$ cat src/rtl/apb_spi_flash_reader_if.sv
// APB bus bundle between the flash reader (requester) and the SPI host.
// Clock and active-low reset travel with the bus as interface ports.
interface apb_spi_flash_reader_if (
  input logic pclk,
  input logic preset_n
);
  logic [31:0] paddr;
  logic        psel;
  logic        penable;
  logic        pwrite;
  logic [31:0] pwdata;
  logic [3:0]  pstrb;
  logic [2:0]  pprot;
  logic        pwuser;
  logic [31:0] prdata;
  logic        pready;
  logic        pslverr;

  modport requester (
    input  pclk, preset_n,
    input  prdata, pready, pslverr,
    output paddr, psel, penable, pwrite,
    output pwdata, pstrb, pprot, pwuser
  );

  modport completer (
    input  pclk, preset_n,
    input  paddr, psel, penable, pwrite,
    input  pwdata, pstrb, pprot, pwuser,
    output prdata, pready, pslverr
  );

  modport master (
    input  pclk, preset_n,
    input  prdata, pready, pslverr,
    output paddr, psel, penable, pwrite,
    output pwdata, pstrb, pprot, pwuser
  );

  modport slave (
    input  pclk, preset_n,
    input  paddr, psel, penable, pwrite,
    input  pwdata, pstrb, pprot, pwuser,
    output prdata, pready, pslverr
  );
endinterface

$ cat src/rtl/apb_spi_flash_reader.sv
// Reads len_words 32-bit words from SPI flash by driving an APB SPI host.
// Ports: apb (requester bus + pclk/preset_n), start/flash_addr/len_words
// request, rd_data/rd_valid/rd_ready word stream, busy/done/err status.
module apb_spi_flash_reader #(
  parameter logic [31:0] BASE_ADDR = 32'h0,
  parameter logic [31:0] SCK_DIV   = 32'd4
) (
  apb_spi_flash_reader_if.requester apb,
  input  logic        start,
  input  logic [23:0] flash_addr,
  input  logic [15:0] len_words,
  output logic [31:0] rd_data,
  output logic        rd_valid,
  input  logic        rd_ready,
  output logic        busy,
  output logic        done,
  output logic        err
);

  localparam logic [31:0] OFF_CLK   = 32'h00;
  localparam logic [31:0] OFF_DATA  = 32'h20;
  localparam logic [31:0] OFF_CS    = 32'h40;
  localparam logic [31:0] OFF_STAT  = 32'h60;
  localparam logic [31:0] OFF_BURST = 32'hA0;
  localparam logic [31:0] OFF_RXBUF = 32'h100;

  typedef enum logic [3:0] {
    S_IDLE,
    S_SETUP_DIV,
    S_CS_LOW,
    S_CMD,
    S_POLL,
    S_BURST_LEN,
    S_RXREAD,
    S_OUT_WAIT,
    S_CS_HIGH,
    S_FINISH
  } state_e;

  state_e      state_q, state_d;
  state_e      ret_q, ret_d;
  logic [23:0] addr_q, addr_d;
  logic [15:0] rem_q, rem_d;
  logic [5:0]  widx_q, widx_d;
  logic [6:0]  clen_q, clen_d;
  logic [1:0]  bidx_q, bidx_d;
  logic        psel_q, psel_d;
  logic        pen_q, pen_d;
  logic        pwr_q, pwr_d;
  logic [31:0] paddr_q, paddr_d;
  logic [31:0] pwdata_q, pwdata_d;
  logic [31:0] rdata_q, rdata_d;
  logic        rvalid_q, rvalid_d;
  logic        busy_q, busy_d;
  logic        done_q, done_d;
  logic        err_q, err_d;

  logic        xreq;
  logic        xwr;
  logic [31:0] xoff;
  logic [31:0] xdata;
  logic        cmpl;
  logic [6:0]  n_chunk;
  logic [7:0]  cmd_byte;

  always_ff @(posedge apb.pclk or negedge apb.preset_n) begin
    if (!apb.preset_n) begin
      state_q  <= S_IDLE;
      ret_q    <= S_IDLE;
      addr_q   <= '0;
      rem_q    <= '0;
      widx_q   <= '0;
      clen_q   <= '0;
      bidx_q   <= '0;
      psel_q   <= 1'b0;
      pen_q    <= 1'b0;
      pwr_q    <= 1'b0;
      paddr_q  <= '0;
      pwdata_q <= '0;
      rdata_q  <= '0;
      rvalid_q <= 1'b0;
      busy_q   <= 1'b0;
      done_q   <= 1'b0;
      err_q    <= 1'b0;
    end else begin
      state_q  <= state_d;
      ret_q    <= ret_d;
      addr_q   <= addr_d;
      rem_q    <= rem_d;
      widx_q   <= widx_d;
      clen_q   <= clen_d;
      bidx_q   <= bidx_d;
      psel_q   <= psel_d;
      pen_q    <= pen_d;
      pwr_q    <= pwr_d;
      paddr_q  <= paddr_d;
      pwdata_q <= pwdata_d;
      rdata_q  <= rdata_d;
      rvalid_q <= rvalid_d;
      busy_q   <= busy_d;
      done_q   <= done_d;
      err_q    <= err_d;
    end
  end

  always_comb begin
    state_d  = state_q;
    ret_d    = ret_q;
    addr_d   = addr_q;
    rem_d    = rem_q;
    widx_d   = widx_q;
    clen_d   = clen_q;
    bidx_d   = bidx_q;
    psel_d   = psel_q;
    pen_d    = pen_q;
    pwr_d    = pwr_q;
    paddr_d  = paddr_q;
    pwdata_d = pwdata_q;
    rdata_d  = rdata_q;
    rvalid_d = rvalid_q;
    busy_d   = busy_q;
    done_d   = 1'b0;
    err_d    = err_q;
    xreq     = 1'b0;
    xwr      = 1'b0;
    xoff     = '0;
    xdata    = '0;
    cmpl     = psel_q & pen_q & apb.pready;
    n_chunk  = (rem_q > 16'd64) ? 7'd64 : rem_q[6:0];

    unique case (bidx_q)
      2'd0:    cmd_byte = 8'h03;
      2'd1:    cmd_byte = addr_q[23:16];
      2'd2:    cmd_byte = addr_q[15:8];
      default: cmd_byte = addr_q[7:0];
    endcase

    unique case (state_q)
      S_IDLE: begin
        if (start) begin
          addr_d = flash_addr;
          rem_d  = len_words;
          err_d  = 1'b0;
          if (len_words == 16'd0) begin
            done_d = 1'b1;
          end else begin
            busy_d  = 1'b1;
            state_d = S_SETUP_DIV;
          end
        end
      end
      S_SETUP_DIV: begin
        xreq  = 1'b1;
        xwr   = 1'b1;
        xoff  = OFF_CLK;
        xdata = SCK_DIV;
        if (cmpl) state_d = S_CS_LOW;
      end
      S_CS_LOW: begin
        xreq  = 1'b1;
        xwr   = 1'b1;
        xoff  = OFF_CS;
        xdata = 32'd0;
        if (cmpl) begin
          bidx_d  = 2'd0;
          state_d = S_CMD;
        end
      end
      S_CMD: begin
        xreq  = 1'b1;
        xwr   = 1'b1;
        xoff  = OFF_DATA;
        xdata = {24'd0, cmd_byte};
        if (cmpl) begin
          ret_d   = (bidx_q == 2'd3) ? S_BURST_LEN : S_CMD;
          bidx_d  = bidx_q + 2'd1;
          state_d = S_POLL;
        end
      end
      S_POLL: begin
        xreq = 1'b1;
        xoff = OFF_STAT;
        if (cmpl && !apb.prdata[0]) state_d = ret_q;
      end
      S_BURST_LEN: begin
        xreq  = 1'b1;
        xwr   = 1'b1;
        xoff  = OFF_BURST;
        xdata = {23'd0, n_chunk, 2'b00};
        if (cmpl) begin
          clen_d  = n_chunk;
          widx_d  = 6'd0;
          ret_d   = S_RXREAD;
          state_d = S_POLL;
        end
      end
      S_RXREAD: begin
        xreq = 1'b1;
        xoff = OFF_RXBUF + {24'd0, widx_q, 2'b00};
        if (cmpl) begin
          rdata_d  = apb.prdata;
          rvalid_d = 1'b1;
          state_d  = S_OUT_WAIT;
        end
      end
      S_OUT_WAIT: begin
        // Bus stays idle until the held word is taken.
        if (rd_ready) begin
          rvalid_d = 1'b0;
          rem_d    = rem_q - 16'd1;
          if ({1'b0, widx_q} == clen_q - 7'd1) begin
            state_d = (rem_q == 16'd1) ? S_CS_HIGH : S_BURST_LEN;
          end else begin
            widx_d  = widx_q + 6'd1;
            state_d = S_RXREAD;
          end
        end
      end
      S_CS_HIGH: begin
        xreq  = 1'b1;
        xwr   = 1'b1;
        xoff  = OFF_CS;
        xdata = 32'd1;
        if (cmpl) begin
          done_d  = 1'b1;
          busy_d  = 1'b0;
          state_d = S_FINISH;
        end
      end
      S_FINISH: state_d = S_IDLE;
      default:  state_d = S_IDLE;
    endcase

    // A slave error aborts everything except the closing CS release.
    if (cmpl && apb.pslverr && state_q != S_CS_HIGH) begin
      err_d    = 1'b1;
      rvalid_d = 1'b0;
      rdata_d  = rdata_q;
      state_d  = S_CS_HIGH;
    end

    // Launch from idle only, so a completed transfer is always
    // followed by one cycle with psel low.
    if (xreq) begin
      if (!psel_q) begin
        psel_d   = 1'b1;
        pen_d    = 1'b0;
        pwr_d    = xwr;
        paddr_d  = BASE_ADDR + xoff;
        pwdata_d = xdata;
      end else if (!pen_q) begin
        pen_d = 1'b1;
      end else if (apb.pready) begin
        psel_d = 1'b0;
        pen_d  = 1'b0;
      end
    end
  end

  assign apb.psel    = psel_q;
  assign apb.penable = pen_q;
  assign apb.pwrite  = pwr_q;
  assign apb.paddr   = paddr_q;
  assign apb.pwdata  = pwdata_q;
  assign apb.pstrb   = 4'hF;
  assign apb.pprot   = 3'd0;
  assign apb.pwuser  = 1'b0;
  assign rd_data     = rdata_q;
  assign rd_valid    = rvalid_q;
  assign busy        = busy_q;
  assign done        = done_q;
  assign err         = err_q;

endmodule

$ cat src/flat_wrapper.sv
// flat-port wrapper written by rule: the top's interface ports become plain ports
module apb_spi_flash_reader_flat 
#(
  parameter logic [31:0] BASE_ADDR = 32'h0,
  parameter logic [31:0] SCK_DIV   = 32'd4
)
  (start, flash_addr, len_words, rd_data, rd_valid, rd_ready, busy, done, err, pclk, preset_n, apb_prdata, apb_pready, apb_pslverr, apb_paddr, apb_psel, apb_penable, apb_pwrite, apb_pwdata, apb_pstrb, apb_pprot, apb_pwuser);
  apb_spi_flash_reader_if apb_i (.pclk(pclk), .preset_n(preset_n));
  input  logic start;
  input  logic [23:0] flash_addr;
  input  logic [15:0] len_words;
  output logic [31:0] rd_data;
  output logic rd_valid;
  input  logic rd_ready;
  output logic busy;
  output logic done;
  output logic err;
  input wire logic pclk;
  input wire logic preset_n;
  input wire logic [$bits(apb_i.prdata)-1:0] apb_prdata;
  input wire logic [$bits(apb_i.pready)-1:0] apb_pready;
  input wire logic [$bits(apb_i.pslverr)-1:0] apb_pslverr;
  output wire logic [$bits(apb_i.paddr)-1:0] apb_paddr;
  output wire logic [$bits(apb_i.psel)-1:0] apb_psel;
  output wire logic [$bits(apb_i.penable)-1:0] apb_penable;
  output wire logic [$bits(apb_i.pwrite)-1:0] apb_pwrite;
  output wire logic [$bits(apb_i.pwdata)-1:0] apb_pwdata;
  output wire logic [$bits(apb_i.pstrb)-1:0] apb_pstrb;
  output wire logic [$bits(apb_i.pprot)-1:0] apb_pprot;
  output wire logic [$bits(apb_i.pwuser)-1:0] apb_pwuser;
  assign apb_i.prdata = apb_prdata;
  assign apb_i.pready = apb_pready;
  assign apb_i.pslverr = apb_pslverr;
  assign apb_paddr = apb_i.paddr;
  assign apb_psel = apb_i.psel;
  assign apb_penable = apb_i.penable;
  assign apb_pwrite = apb_i.pwrite;
  assign apb_pwdata = apb_i.pwdata;
  assign apb_pstrb = apb_i.pstrb;
  assign apb_pprot = apb_i.pprot;
  assign apb_pwuser = apb_i.pwuser;
  apb_spi_flash_reader #(.BASE_ADDR(BASE_ADDR), .SCK_DIV(SCK_DIV)) u_core (.apb(apb_i), .start(start), .flash_addr(flash_addr), .len_words(len_words), .rd_data(rd_data), .rd_valid(rd_valid), .rd_ready(rd_ready), .busy(busy), .done(done), .err(err));
endmodule
$ cat config.mk
export PLATFORM = ihp-sg13g2
export DESIGN_NAME = apb_spi_flash_reader_flat
export DESIGN_NICKNAME = d
export VERILOG_FILES = /design/src/rtl/apb_spi_flash_reader_if.sv /design/src/rtl/apb_spi_flash_reader.sv /design/src/flat_wrapper.sv
export SDC_FILE = /design/constraint.sdc
export NUM_CORES = 1
export LEC_CHECK = 0
export BUFFER_PORTS_ARGS = -buffer_cell sg13g2_buf_2
export CORE_MARGIN = 20
export CORE_UTILIZATION = 40
export CTS_CLUSTER_DIAMETER = 80
export DETAILED_ROUTE_END_ITERATION = 6
export PLACE_DENSITY_LB_ADDON = 0.15
export SYNTH_ARGS = -nofsm -noshare
export SYNTH_HDL_FRONTEND = slang
export SYNTH_SLANG_ARGS = --single-unit
$ cat constraint.sdc
create_clock -name pclk -period 2.8 [get_ports pclk]
set_clock_uncertainty 0.2 [all_clocks]
set_input_delay 0.56 -clock pclk [delete_from_list [all_inputs] [get_ports pclk]]
set_output_delay 0.56 -clock pclk [all_outputs]
set_load 0.01 [all_outputs]
==> metrics.log, run 1 <==
INFO  metric run_status = finished, violations left
INFO  metric violations = max-fanout violations
INFO  metric timing.rr.start = u_core.state_q[0]$_DFFE_PN0P_
INFO  metric grt_pass1_vias = around 5500
INFO  metric timing.final.crit_share = between 70% and 80%
INFO  metric maxCapViolations = 0
INFO  metric port_buffers = approximately 130
INFO  metric antenna_cells_inserted = 0
INFO  metric total_die_area = 0.0436 mm²
INFO  metric detail_route.first_pass.iterations = 4
INFO  metric detailed_place.area = between 0.01 and 0.015 mm²
INFO  metric cts_hold_buffers = 0
INFO  metric boundaryPins = approximately 190
INFO  metric synth.largest_area_cell = sg13g2_dfrbpq_1
INFO  metric clock-root-buffer = sg13g2_buf_8
INFO  metric antenna_found_initial = 0
INFO  metric vias = 5210
INFO  metric yosysWarnings = 1
INFO  metric synthMostInstantiatedCell = sg13g2_dfrbpq_1
INFO  metric ys_dominant_reg_cell = sg13g2_dfrbpq_1
INFO  metric timing_max_transition_violations_final = 0
INFO  metric layout.area.seq = between 0.005 and 0.006 mm²
INFO  metric max_clock_freq = slightly above 0.5 GHz
INFO  metric p_switching = around 1.8 mW
INFO  metric chip_width = roughly 210 µm
INFO  metric netlist-cell-type-count = 33
INFO  metric endpoint_kind = register
INFO  metric synth_area_per_inst = about 17 µm²
INFO  metric fanout_violations = 1
INFO  metric gpl.final_weighted_congestion = around 0.57
INFO  metric fillerInstances = between 1500 and 2000
INFO  metric mapped_cell_area = 0.0114 mm²
INFO  metric total_congestion_overflow = 0
INFO  metric global_route_wire_length_before_repair = between 30000 and 40000 µm
INFO  metric dp_hpwl = ~20000 µm
INFO  metric critical_path_fanouts_max = 8
INFO  metric drtIter0Drc = roughly 280
INFO  metric vdd_ir_drop_max = 6.00 mV
INFO  metric setup_violations_final = 0
INFO  metric syn_to_final_growth = 22.8%
INFO  metric post_route_cells_drive_above_1_share = approximately 22%
INFO  metric cts_setup_buffers = 0
INFO  metric register_to_register_setup_slack = around 0.82 ns
INFO  metric clkSlewWorstSetupHoldPaths = 0.02 ns
INFO  metric grt_setup_unrepaired = false
INFO  metric routedWlPerCell = between 20 and 30 µm
INFO  metric share_of_the_core_filled_with_cells_in_the_final_layout = between 50% and 60%
INFO  metric critPathLaunchType = register
INFO  metric leading_cell_types_by_total_area_after_synthesis = sg13g2_dfrbpq_1, sg13g2_mux2_1, sg13g2_buf_1, sg13g2_o21ai_1, sg13g2_nand2_1
INFO  metric floorplan.rows = 43
INFO  metric crit_arrival = 2.03 ns
INFO  metric hold_class = reg -> reg
INFO  metric synth-seq-area-share = between 50% and 60%
INFO  metric critPathKind = reg -> reg
INFO  metric comb_power_share = 20.4%
INFO  metric finalWirelength = approximately 25000 µm
INFO  metric post_cts_resize_count = 0
INFO  metric pin_count_of_the_biggest_net_entering_global_routing = 17
INFO  metric synth_top_cells_by_count = sg13g2_dfrbpq_1, sg13g2_buf_1, sg13g2_mux2_1
INFO  metric p_int = roughly 5.4 mW
INFO  metric worst_slew_slack_as_a_fraction_of_its_limit = a little under nine tenths
INFO  metric ordered_list_of_cells_on_the_worst_path = buf_1 -> nor4_1 -> and2_1 -> buf_1 -> buf_1 -> buf_1 -> mux2_1
INFO  metric cts_num_sinks = about 120
INFO  metric grtUsageTotal = about 7.7%
INFO  metric leakagePower = between 900 and 1000 nW
INFO  metric initial_core_util = between 40% and 50%
INFO  metric power.share.sequential = 46.5%
INFO  metric synth-seq-cells = between 100 and 150
INFO  metric chipHeight = around 210 µm
INFO  metric ctsHtreeMaxLevel = 5
INFO  metric worst_ep_required_time = between 2 and 3 ns
INFO  metric well_tap_count = 0
INFO  metric power_switching_share = roughly a quarter
INFO  metric timing.final.hold_violations = 0
INFO  metric clock_path_buffers = 3
INFO  metric worst_r2r_endpoint = u_core.addr_q[14]$_DFFE_PN0P_
INFO  metric vias_per_cell = 6.04
INFO  metric cp.buffers_inverters = 4
INFO  metric worstRegToRegCells = 7
INFO  metric drcViolationCount = 0
INFO  metric design_power_total = between 7 and 8 mW
INFO  metric antenna_nets_post_route = 0
INFO  metric final_design_area_no_fill = 0.0140 mm²
INFO  metric hold_depth = 2
INFO  metric power-per-cell-area = a little over 500 mW/mm²
INFO  metric critical-path-top-delay-family = buffers and inverters
INFO  metric hold_path_end = u_core.apb.paddr[6]$_DFFE_PN0P_
INFO  metric post-route-min-period = a little under 2 ns
INFO  metric clockPowerShare = between 30% and 40%
INFO  metric clkLatencyLatePin = about 0.38 ns
INFO  metric placeableCoreArea = roughly 0.027 mm²
INFO  metric cts-buffers-inserted = 49
INFO  metric actual_transition_at_the_worst_max_transition_pin = 0.341 ns
INFO  metric aggregate_negative_setup_slack = 0 ns
INFO  metric multi_input_area = about 0.0045 mm²
INFO  metric max_stage_delay = around 0.25 ns
INFO  metric final_nets = ~930
INFO  metric crit_path_top_delay_cell = sg13g2_and2_1
INFO  metric netlist_instances = around 670
INFO  metric worstHoldStart = u_core.apb.paddr[6]$_DFFE_PN0P_
INFO  metric cts_tree = done
INFO  metric synthDominantCellAreaShare = ~50%
INFO  metric post-place-ws = around 0.6 ns
INFO  metric cp_common_cell = sg13g2_buf_1
INFO  metric worst_slack = 0.818 ns
==> power by group through the flow <==
stage / logic [mW] / clock network [mW] / registers, mW
finish: 1.47 / 2.38 / 3.35
CTS: 1.47 / 2.40 / 3.35
global route: 1.62 / 2.50 / 3.41
detailed placement: 1.46 / 0 / 3.37
floorplan: 1.11 / 0 / 3.27
global placement: 1.44 / 0 / 3.35
==> flip-flops by register name, indices dropped and copies added (netlist names), 2 cells and up <==
signal             cells
u_core.ret_q           3
u_core.addr_q         24
u_core.state_q         4
u_core.widx_q          6
u_core.clen_q          7
u_core.rd_data        32
u_core.apb.paddr       7
u_core.apb.pwdata      9
u_core.rem_q          16
u_core.bidx_q          2
==> tightest hold or removal path, stage by stage, from the launching register on <==
cell	delay (ns)
sg13g2_dfrbpq_1	0.17
sg13g2_nand2_1	0.04
sg13g2_o21ai_1	0.04
==> kinds of logic after synthesis <==
logic type	synth area share, %
other cells	0.127
mux	11.3
xor+xnor	0.255
buf+inv	10.3
simple gates	15.4
compound gates	12.3
flops	50.3
==> final cells by class <==
class	count	share of cell area, %
Inverter	35	1.36
Timing Repair Buffer	191	11.6
Clock inverter	11	0.428
Multi-Input combinational cell	404	32.0
Tie cell	56	2.90
Clock buffer	49	10.7
Sequential cell	117	40.9
==> placed cells by master, fill, tap and decap left out, types with 6 or more instances in the layout <==
cell type / count
sg13g2_dfrbpq_1: 117
sg13g2_tielo: 52
sg13g2_nand2b_1: 13
sg13g2_buf_8: 33
sg13g2_buf_1: 57
sg13g2_inv_1: 46
sg13g2_nor4_1: 19
sg13g2_nand2_1: 46
sg13g2_nor2b_1: 6
sg13g2_and2_1: 6
sg13g2_a21o_1: 14
sg13g2_a21oi_1: 31
sg13g2_a22oi_1: 30
sg13g2_buf_16: 16
sg13g2_nor2_1: 25
sg13g2_nand3_1: 22
sg13g2_mux2_1: 71
sg13g2_o21ai_1: 59
sg13g2_nand4_1: 10
sg13g2_nor3_1: 23
sg13g2_buf_2: 134
==> worst max-delay path by stage <==
stage / from / cells past startpoint / slack, ns / endpoint
after floorplan: apb_pready / 6 / 1.11 / u_core.rd_data[0]$_DFFE_PN0P_
after CTS: u_core.state_q[0]$_DFFE_PN0P_ / 7 / 0.82 / u_core.addr_q[14]$_DFFE_PN0P_
after global placement: apb_pready / 7 / 0.67 / u_core.rd_data[15]$_DFFE_PN0P_
after detailed placement: apb_pready / 7 / 0.60 / u_core.rd_data[20]$_DFFE_PN0P_
final: u_core.state_q[0]$_DFFE_PN0P_ / 7 / 0.82 / u_core.addr_q[14]$_DFFE_PN0P_
after global routing: u_core.state_q[0]$_DFFE_PN0P_ / 7 / 0.72 / u_core.addr_q[3]$_DFFE_PN0P_
==> metal layers <==
metal | global-route usage (%) | routed length, µm | share of wire [%] | up-vias
Metal5 | 0 | 0 | 0 | -
Metal4 | 0.0206 | 488 | 1.9 | 0
Metal3 | 13.5 | 12200 | 48 | 81
Metal2 | 17.9 | 12700 | 50 | 2422
Metal1 | - | - | - | 2707
==> stage by stage <==
stage,hold WS (ns),cells
floorplan,0.0720,723
global placement,0.0777,803
detailed placement,0.0808,803
CTS,0.0878,863
global route,0.104,863
finish,0.0854,863
No activity file was read; power rests on OpenSTA's default activity.
==> run 2: changes to the inputs <==
Settings changed: ABC_AREA from default to 1.
Clock period 2.8 ns to 1.7 ns, I/O delays scaled along.
==> metrics.log, run 2 <==
INFO  metric chipHeight = 205 µm
INFO  metric synth-seq-area-share = 52.4%
INFO  metric timing.final.crit_share = about 90%
INFO  metric actual_transition_at_the_worst_max_transition_pin = roughly 0.36 ns
INFO  metric most-common-layout-cells = sg13g2_buf_2, sg13g2_dfrbpq_1, sg13g2_inv_1
INFO  metric share_of_the_core_filled_with_cells_in_the_final_layout = between 50% and 60%
INFO  metric yosysWarnings = 1
INFO  metric critPathLaunchType = register
INFO  metric gpl.final_weighted_congestion = roughly 0.61
INFO  metric total_congestion_overflow = 0
INFO  metric cts_tree = done
INFO  metric boundaryPins = ~190
INFO  metric final_cell_count_no_fill = a little under 1000
INFO  metric multi_input_area = just over 0.004 mm²
INFO  metric synth_area_per_inst = around 16 µm²
INFO  metric syn_to_final_growth = 37.4%
INFO  metric antenna_cells_inserted = 0
INFO  metric placeableCoreArea = approximately 0.027 mm²
INFO  metric post_route_cells_drive_above_1_share = between 20% and 30%
INFO  metric timing.final.hold_violations = 0
INFO  metric antenna_nets_post_route = 0
INFO  metric cts_num_sinks = 117
INFO  metric violations = max-fanout violations
INFO  metric clock-root-buffer = sg13g2_buf_8
INFO  metric synth_top_cells_by_count = sg13g2_dfrbpq_1, sg13g2_nand2_1, sg13g2_inv_1, sg13g2_nor2_1, sg13g2_buf_1
INFO  metric register_to_register_setup_slack = 0.13 ns
INFO  metric global_route_wire_length_before_repair = 39600 µm
INFO  metric routedWlPerCell = around 27 µm
INFO  metric placed_cells = approximately 850
INFO  metric drtIter0Drc = 198
INFO  metric ys_dominant_reg_cell = sg13g2_dfrbpq_1
INFO  metric critical_path_fanouts_max = 6
INFO  metric clkSlewWorstSetupHoldPaths = approximately 0.02 ns
INFO  metric synthDominantCellAreaShare = between 50% and 60%
INFO  metric netlist-cell-type-count = 33
INFO  metric power-per-cell-area = 754 mW/mm²
INFO  metric vias = about 5300
INFO  metric grt_pass1_vias = roughly 5700
INFO  metric worstHoldStart = len_words[8]
INFO  metric synth.largest_area_cell = sg13g2_dfrbpq_1
INFO  metric largest_register_ffs = 32
INFO  metric worst_slew_slack_as_a_fraction_of_its_limit = 85.6%
INFO  metric setup_violations_final = 0
INFO  metric fanout_violations = 1
INFO  metric floorplan.rows = 43
INFO  metric run_status = finished, violations left
INFO  metric leakagePower = about 860 nW
INFO  metric mapped_cell_area = 0.0109 mm²
INFO  metric worst_ep_required_time = 1.73 ns
INFO  metric worst_slack = about 0.13 ns
INFO  metric initial_core_util = approximately two fifths
INFO  metric chip_width = 205 µm
INFO  metric vdd_ir_drop_max = about 13 mV
INFO  metric dp_hpwl = 19700 µm
INFO  metric total_die_area = approximately 0.042 mm²
INFO  metric post-place-ws = 0.0914 ns
INFO  metric drcViolationCount = 0
INFO  metric synthMostInstantiatedCell = sg13g2_dfrbpq_1
INFO  metric maxCapViolations = 0
INFO  metric well_tap_count = 0
INFO  metric worstSetupStartpoint = u_core.rem_q[3]$_DFFE_PN0P_
INFO  metric detail_route.first_pass.iterations = 4
INFO  metric leading_cell_types_by_total_area_after_synthesis = sg13g2_dfrbpq_1, sg13g2_mux2_1, sg13g2_nand2_1, sg13g2_nor2_1, sg13g2_buf_1
INFO  metric clkLatencyLatePin = approximately 0.36 ns
INFO  metric finalWirelength = 26200 µm
INFO  metric clock_path_buffers = 3
INFO  metric post-route-min-period = roughly 1.6 ns
INFO  metric antenna_found_initial = 0
INFO  metric endpoint_kind = register
INFO  metric ctsHtreeMaxLevel = 5
INFO  metric layout.cells.most_common = sg13g2_buf_2
INFO  metric netlist_instances = ~670
INFO  metric critPathKind = reg -> reg
INFO  metric max_clock_freq = 0.635 GHz
INFO  metric cts-buffers-inserted = 49
INFO  metric crit_arrival = about 1.6 ns
INFO  metric aggregate_negative_setup_slack = 0 ns
INFO  metric pin_count_of_the_biggest_net_entering_global_routing = 17
INFO  metric port_buffers = 132
INFO  metric timing_max_transition_violations_final = 0
INFO  metric grtUsageTotal = under 10%
INFO  metric vias_per_cell = roughly 5.4
INFO  metric timing.rr.start = u_core.rem_q[3]$_DFFE_PN0P_
INFO  metric layout.area.seq = 0.00573 mm²
INFO  metric fillerInstances = 1431
INFO  metric synth-seq-cells = around 120
INFO  metric hold_class = in -> reg
INFO  metric final_nets = ~1000
-- run 2: worst max-delay path: stages, from the launching register on --
cell	delay, ns
sg13g2_dfrbpq_1	0.21
sg13g2_inv_1	0.06
sg13g2_nand3_1	0.13
sg13g2_nor2_2	0.10
sg13g2_nand2_2	0.10
sg13g2_nand2_2	0.05
sg13g2_nand4_1	0.14
sg13g2_nor2_2	0.15
sg13g2_buf_1	0.11
sg13g2_nand3_1	0.10
sg13g2_a22oi_1	0.09
-- run 2: final timing paths --
kind	end	cells past startpoint
min reg2reg	u_core.apb.paddr[4]$_DFFE_PN0P_	2
min	u_core.rem_q[8]$_DFFE_PN0P_	3
min in group asynchronous	u_core.rem_q[13]$_DFFE_PN0P_	2
max in group asynchronous	u_core.rd_data[27]$_DFFE_PN0P_	3
max reg2reg	u_core.apb.pwdata[6]$_DFFE_PN0P_	10
max	u_core.apb.pwdata[6]$_DFFE_PN0P_	10
-- run 2: power breakdown --
part	switching (mW)	internal [mW]	total, mW
Combinational	1.16	0.999	2.16
Sequential	0.379	4.90	5.28
Clock	1.10	2.80	3.90
Total	2.64	8.71	11.3
-- run 2: area by class of cell --
class	count	area share (%)
Multi-Input combinational cell	407	27.4
Tie cell	56	2.70
Inverter	71	2.80
Timing Repair Buffer	269	18.6
Clock inverter	11	0.398
Sequential cell	117	38.1
Clock buffer	49	10.0
-- run 2: timing repair --
action,in CTS,in global routing
endpoints found under the setup margin,0,28
setup buffers,0,12
endpoints found under the hold margin,57,0
hold buffers,57,0
gates resized for setup,0,3
-- run 2: layer usage --
layer   wire length, µm  vias to the layer above  track usage [%]
Metal4              384                        0           0.0853
Metal3            12800                       50             14.2
Metal1                -                     2840                -
Metal2            13100                     2430             19.5
Metal5                0                        -                0
-- run 2: through the flow --
stage               total power [mW]  hold slack [ns]  instance area, µm²
CTS                             11.4         0.000324               14900
finish                          11.3           0.0208               15000
detailed placement              7.36           0.0826               12500
floorplan                       6.61           0.0691               11300
global placement                7.32           0.0842               12500
global route                    11.8         0.000437               15000
-- run 2: logic make-up (layout without fill, tap and decap cells) --
logic type	Yosys count	after routing	synth area share, %
simple gates	245	245	18.9
buf+inv	147	400	9.89
compound gates	107	107	9.71
xor+xnor	3	3	0.398
other cells	2	56	0.133
flops	117	117	52.4
mux	52	52	8.62
==> run 3: changes to the inputs <==
Clock period 1.7 ns to 1.5 ns, I/O delays scaled along.
==> metrics.log, run 3 (synthesized netlist as in run 2, its figures left out) <==
INFO  metric max_stage_delay = about 0.18 ns
INFO  metric grtUsageTotal = 8.40%
INFO  metric share_of_the_core_filled_with_cells_in_the_final_layout = approximately three fifths
INFO  metric pin_count_of_the_biggest_net_entering_global_routing = 17
INFO  metric actual_transition_at_the_worst_max_transition_pin = 0.281 ns
INFO  metric final_nets = around 1100
INFO  metric power-per-cell-area = 830 mW/mm²
INFO  metric finalWirelength = approximately 27000 µm
INFO  metric grt_setup_unrepaired = true
INFO  metric worst_ep_required_time = about 1.5 ns
INFO  metric setup_violations_final = 6
INFO  metric well_tap_count = 0
INFO  metric cts_num_sinks = roughly 120
INFO  metric post_route_cells_drive_above_1_share = a little over a quarter
INFO  metric antenna_cells_inserted = 0
INFO  metric antenna_found_initial = 0
INFO  metric worstHoldStart = len_words[5]
INFO  metric clkLatencyLatePin = between 0.3 and 0.4 ns
INFO  metric chipHeight = between 200 and 250 µm
INFO  metric vias = 5577
INFO  metric antenna_nets_post_route = 0
INFO  metric vias_per_cell = around 5.4
INFO  metric fanout_violations = 1
INFO  metric initial_core_util = 40.8%
INFO  metric crit_arrival = around 1.6 ns
INFO  metric chip_width = roughly 210 µm
INFO  metric run_status = finished, violations left
INFO  metric crit_path_top_delay_cell = sg13g2_dfrbpq_2
INFO  metric max_clock_freq = about 0.66 GHz
INFO  metric worst_slew_slack_as_a_fraction_of_its_limit = between 80 and 90%
INFO  metric ordered_list_of_cells_on_the_worst_path = nor2_2 -> nand3_1 -> nor2_2 -> nand2_2 -> buf_2 -> inv_2 -> nand2_2 -> nor2_2 -> nand2b_2 -> nor2_2 -> nor2_2 -> nor2_2 -> nor2_2 -> a21oi_2
INFO  metric gpl.final_weighted_congestion = ~0.60
INFO  metric timing.final.hold_violations = 0
INFO  metric worst_r2r_endpoint = u_core.rem_q[14]$_DFFE_PN0P_
INFO  metric violations = max-fanout violations, negative setup slack
INFO  metric grt_pass1_vias = approximately 6000
INFO  metric clkSlewWorstSetupHoldPaths = around 0.02 ns
INFO  metric maxCapViolations = 0
INFO  metric most-common-layout-cells = sg13g2_buf_2, sg13g2_dfrbpq_1, sg13g2_buf_1
INFO  metric vdd_ir_drop_max = 15.5 mV
INFO  metric detail_route.first_pass.iterations = 4
INFO  metric register_to_register_setup_slack = -0.02 ns
INFO  metric drcViolationCount = 0
INFO  metric leakagePower = 831 nW
INFO  metric hold_path_end = u_core.rem_q[5]$_DFFE_PN0P_
INFO  metric finalHoldWorstSlack = roughly 0.023 ns
INFO  metric critical_path_fanouts_max = 3
INFO  metric drtIter0Drc = about 220
INFO  metric critPathKind = reg -> reg
INFO  metric cp_common_cell = sg13g2_nor2_2
INFO  metric syn_to_final_growth = 43.4%
INFO  metric floorplan.rows = 43
INFO  metric timing.final.crit_share = 101%
INFO  metric post-route-min-period = approximately 1.5 ns
INFO  metric critPathLaunchType = register
INFO  metric clock-root-buffer = sg13g2_buf_8
INFO  metric worstRegToRegCells = 14
INFO  metric critical-path-top-delay-family = simple AND/OR/NAND/NOR gates
INFO  metric port_buffers = between 100 and 150
INFO  metric hold_class = in -> reg
INFO  metric timing.rr.start = u_core.rem_q[0]$_DFFE_PN0P_
INFO  metric clock_path_buffers = 3
INFO  metric aggregate_negative_setup_slack = -0.0449 ns
INFO  metric worst_slack = -0.0161 ns
INFO  metric ctsHtreeMaxLevel = 5
INFO  metric total_die_area = between 0.04 and 0.05 mm²
INFO  metric cp.buffers_inverters = 2
INFO  metric hold_depth = 3
INFO  metric endpoint_kind = register
INFO  metric largest_register_ffs = 32
INFO  metric total_congestion_overflow = 0
INFO  metric placeableCoreArea = between 0.02 and 0.03 mm²
INFO  metric dp_hpwl = 20100 µm
INFO  metric cts_tree = done
INFO  metric global_route_wire_length_before_repair = ~40000 µm
INFO  metric boundaryPins = 189
INFO  metric routedWlPerCell = 25.8 µm
INFO  metric cts-buffers-inserted = 49
INFO  metric timing_max_transition_violations_final = 0
INFO  metric layout.cells.most_common = sg13g2_buf_2
## run 3: cell count changes in the layout (fill, tap and decap cells not counted), moves of 5 or more
| cell | delta |
|---|---|
| sg13g2_buf_1 | +29 |
| sg13g2_buf_2 | +9 |
| sg13g2_buf_8 | +6 |
| sg13g2_dlygate4sd3_1 | +6 |
| sg13g2_dfrbpq_1 | -5 |
| sg13g2_dfrbpq_2 | +5 |
## run 3: how the worst max path moves through the flow
stage / from / to / slack (ns) / cells after the start
after floorplan: u_core.rem_q[0]$_DFFE_PN0P_ / u_core.rem_q[10]$_DFFE_PN0P_ / 0.11 / 10
after global placement: len_words[13] / u_core.state_q[0]$_DFFE_PN0P_ / -0.06 / 12
after detailed placement: len_words[3] / u_core.state_q[1]$_DFFE_PN0P_ / -0.09 / 12
after CTS: u_core.clen_q[1]$_DFFE_PN0P_ / u_core.widx_q[3]$_DFFE_PN0P_ / -0.02 / 13
after global routing: u_core.clen_q[2]$_DFFE_PN0P_ / u_core.widx_q[3]$_DFFE_PN0P_ / -0.15 / 13
final: u_core.rem_q[0]$_DFFE_PN0P_ / u_core.rem_q[14]$_DFFE_PN0P_ / -0.02 / 14
## run 3: where the power goes
group          switching [mW]  internal [mW]
clock                    1.27           3.18
combinational            1.38           1.24
sequential              0.390           5.57
## run 3: timing repair
action                     in CTS  in global routing
setup buffers                   3                 10
hold buffers                   63                  0
setup endpoints to repair       6                 78
gates resized for setup         2                 28
pin swaps                       2                 14
hold endpoints to repair       66                  0
## run 3: area by class of cell
type	count	area, µm²
clock buffer	49	1500
fill	1386	11100
sequential	117	5740
clock inverter	11	59.9
tie	56	406
inverter	71	425
multi-input combinational	407	4180
timing repair buffer	323	3380
## run 3: through the flow
stage                     instances  total power [mW]  setup slack (ns)  area, µm²
after floorplan                 727              7.49             0.106      11300
after detailed placement        899              8.45           -0.0874      12900
after global routing           1034              13.6            -0.148      15700
after CTS                      1025              13.0           -0.0199      15500
final                          1034              13.0           -0.0161      15700
after global placement          899              8.41           -0.0646      12900
## run 3: metal layers
layer	track usage (%)	routed length [µm]
Metal2	20.2	13600
Metal3	14.0	12600
Metal4	0.0746	384
Metal5	0	29
## run 3: worst min-delay path: cells and delay by family
family | cells | cell delay, ns
AOI/OAI and AO/OA | 2 | 0.18
buffers and inverters | 1 | 0.06
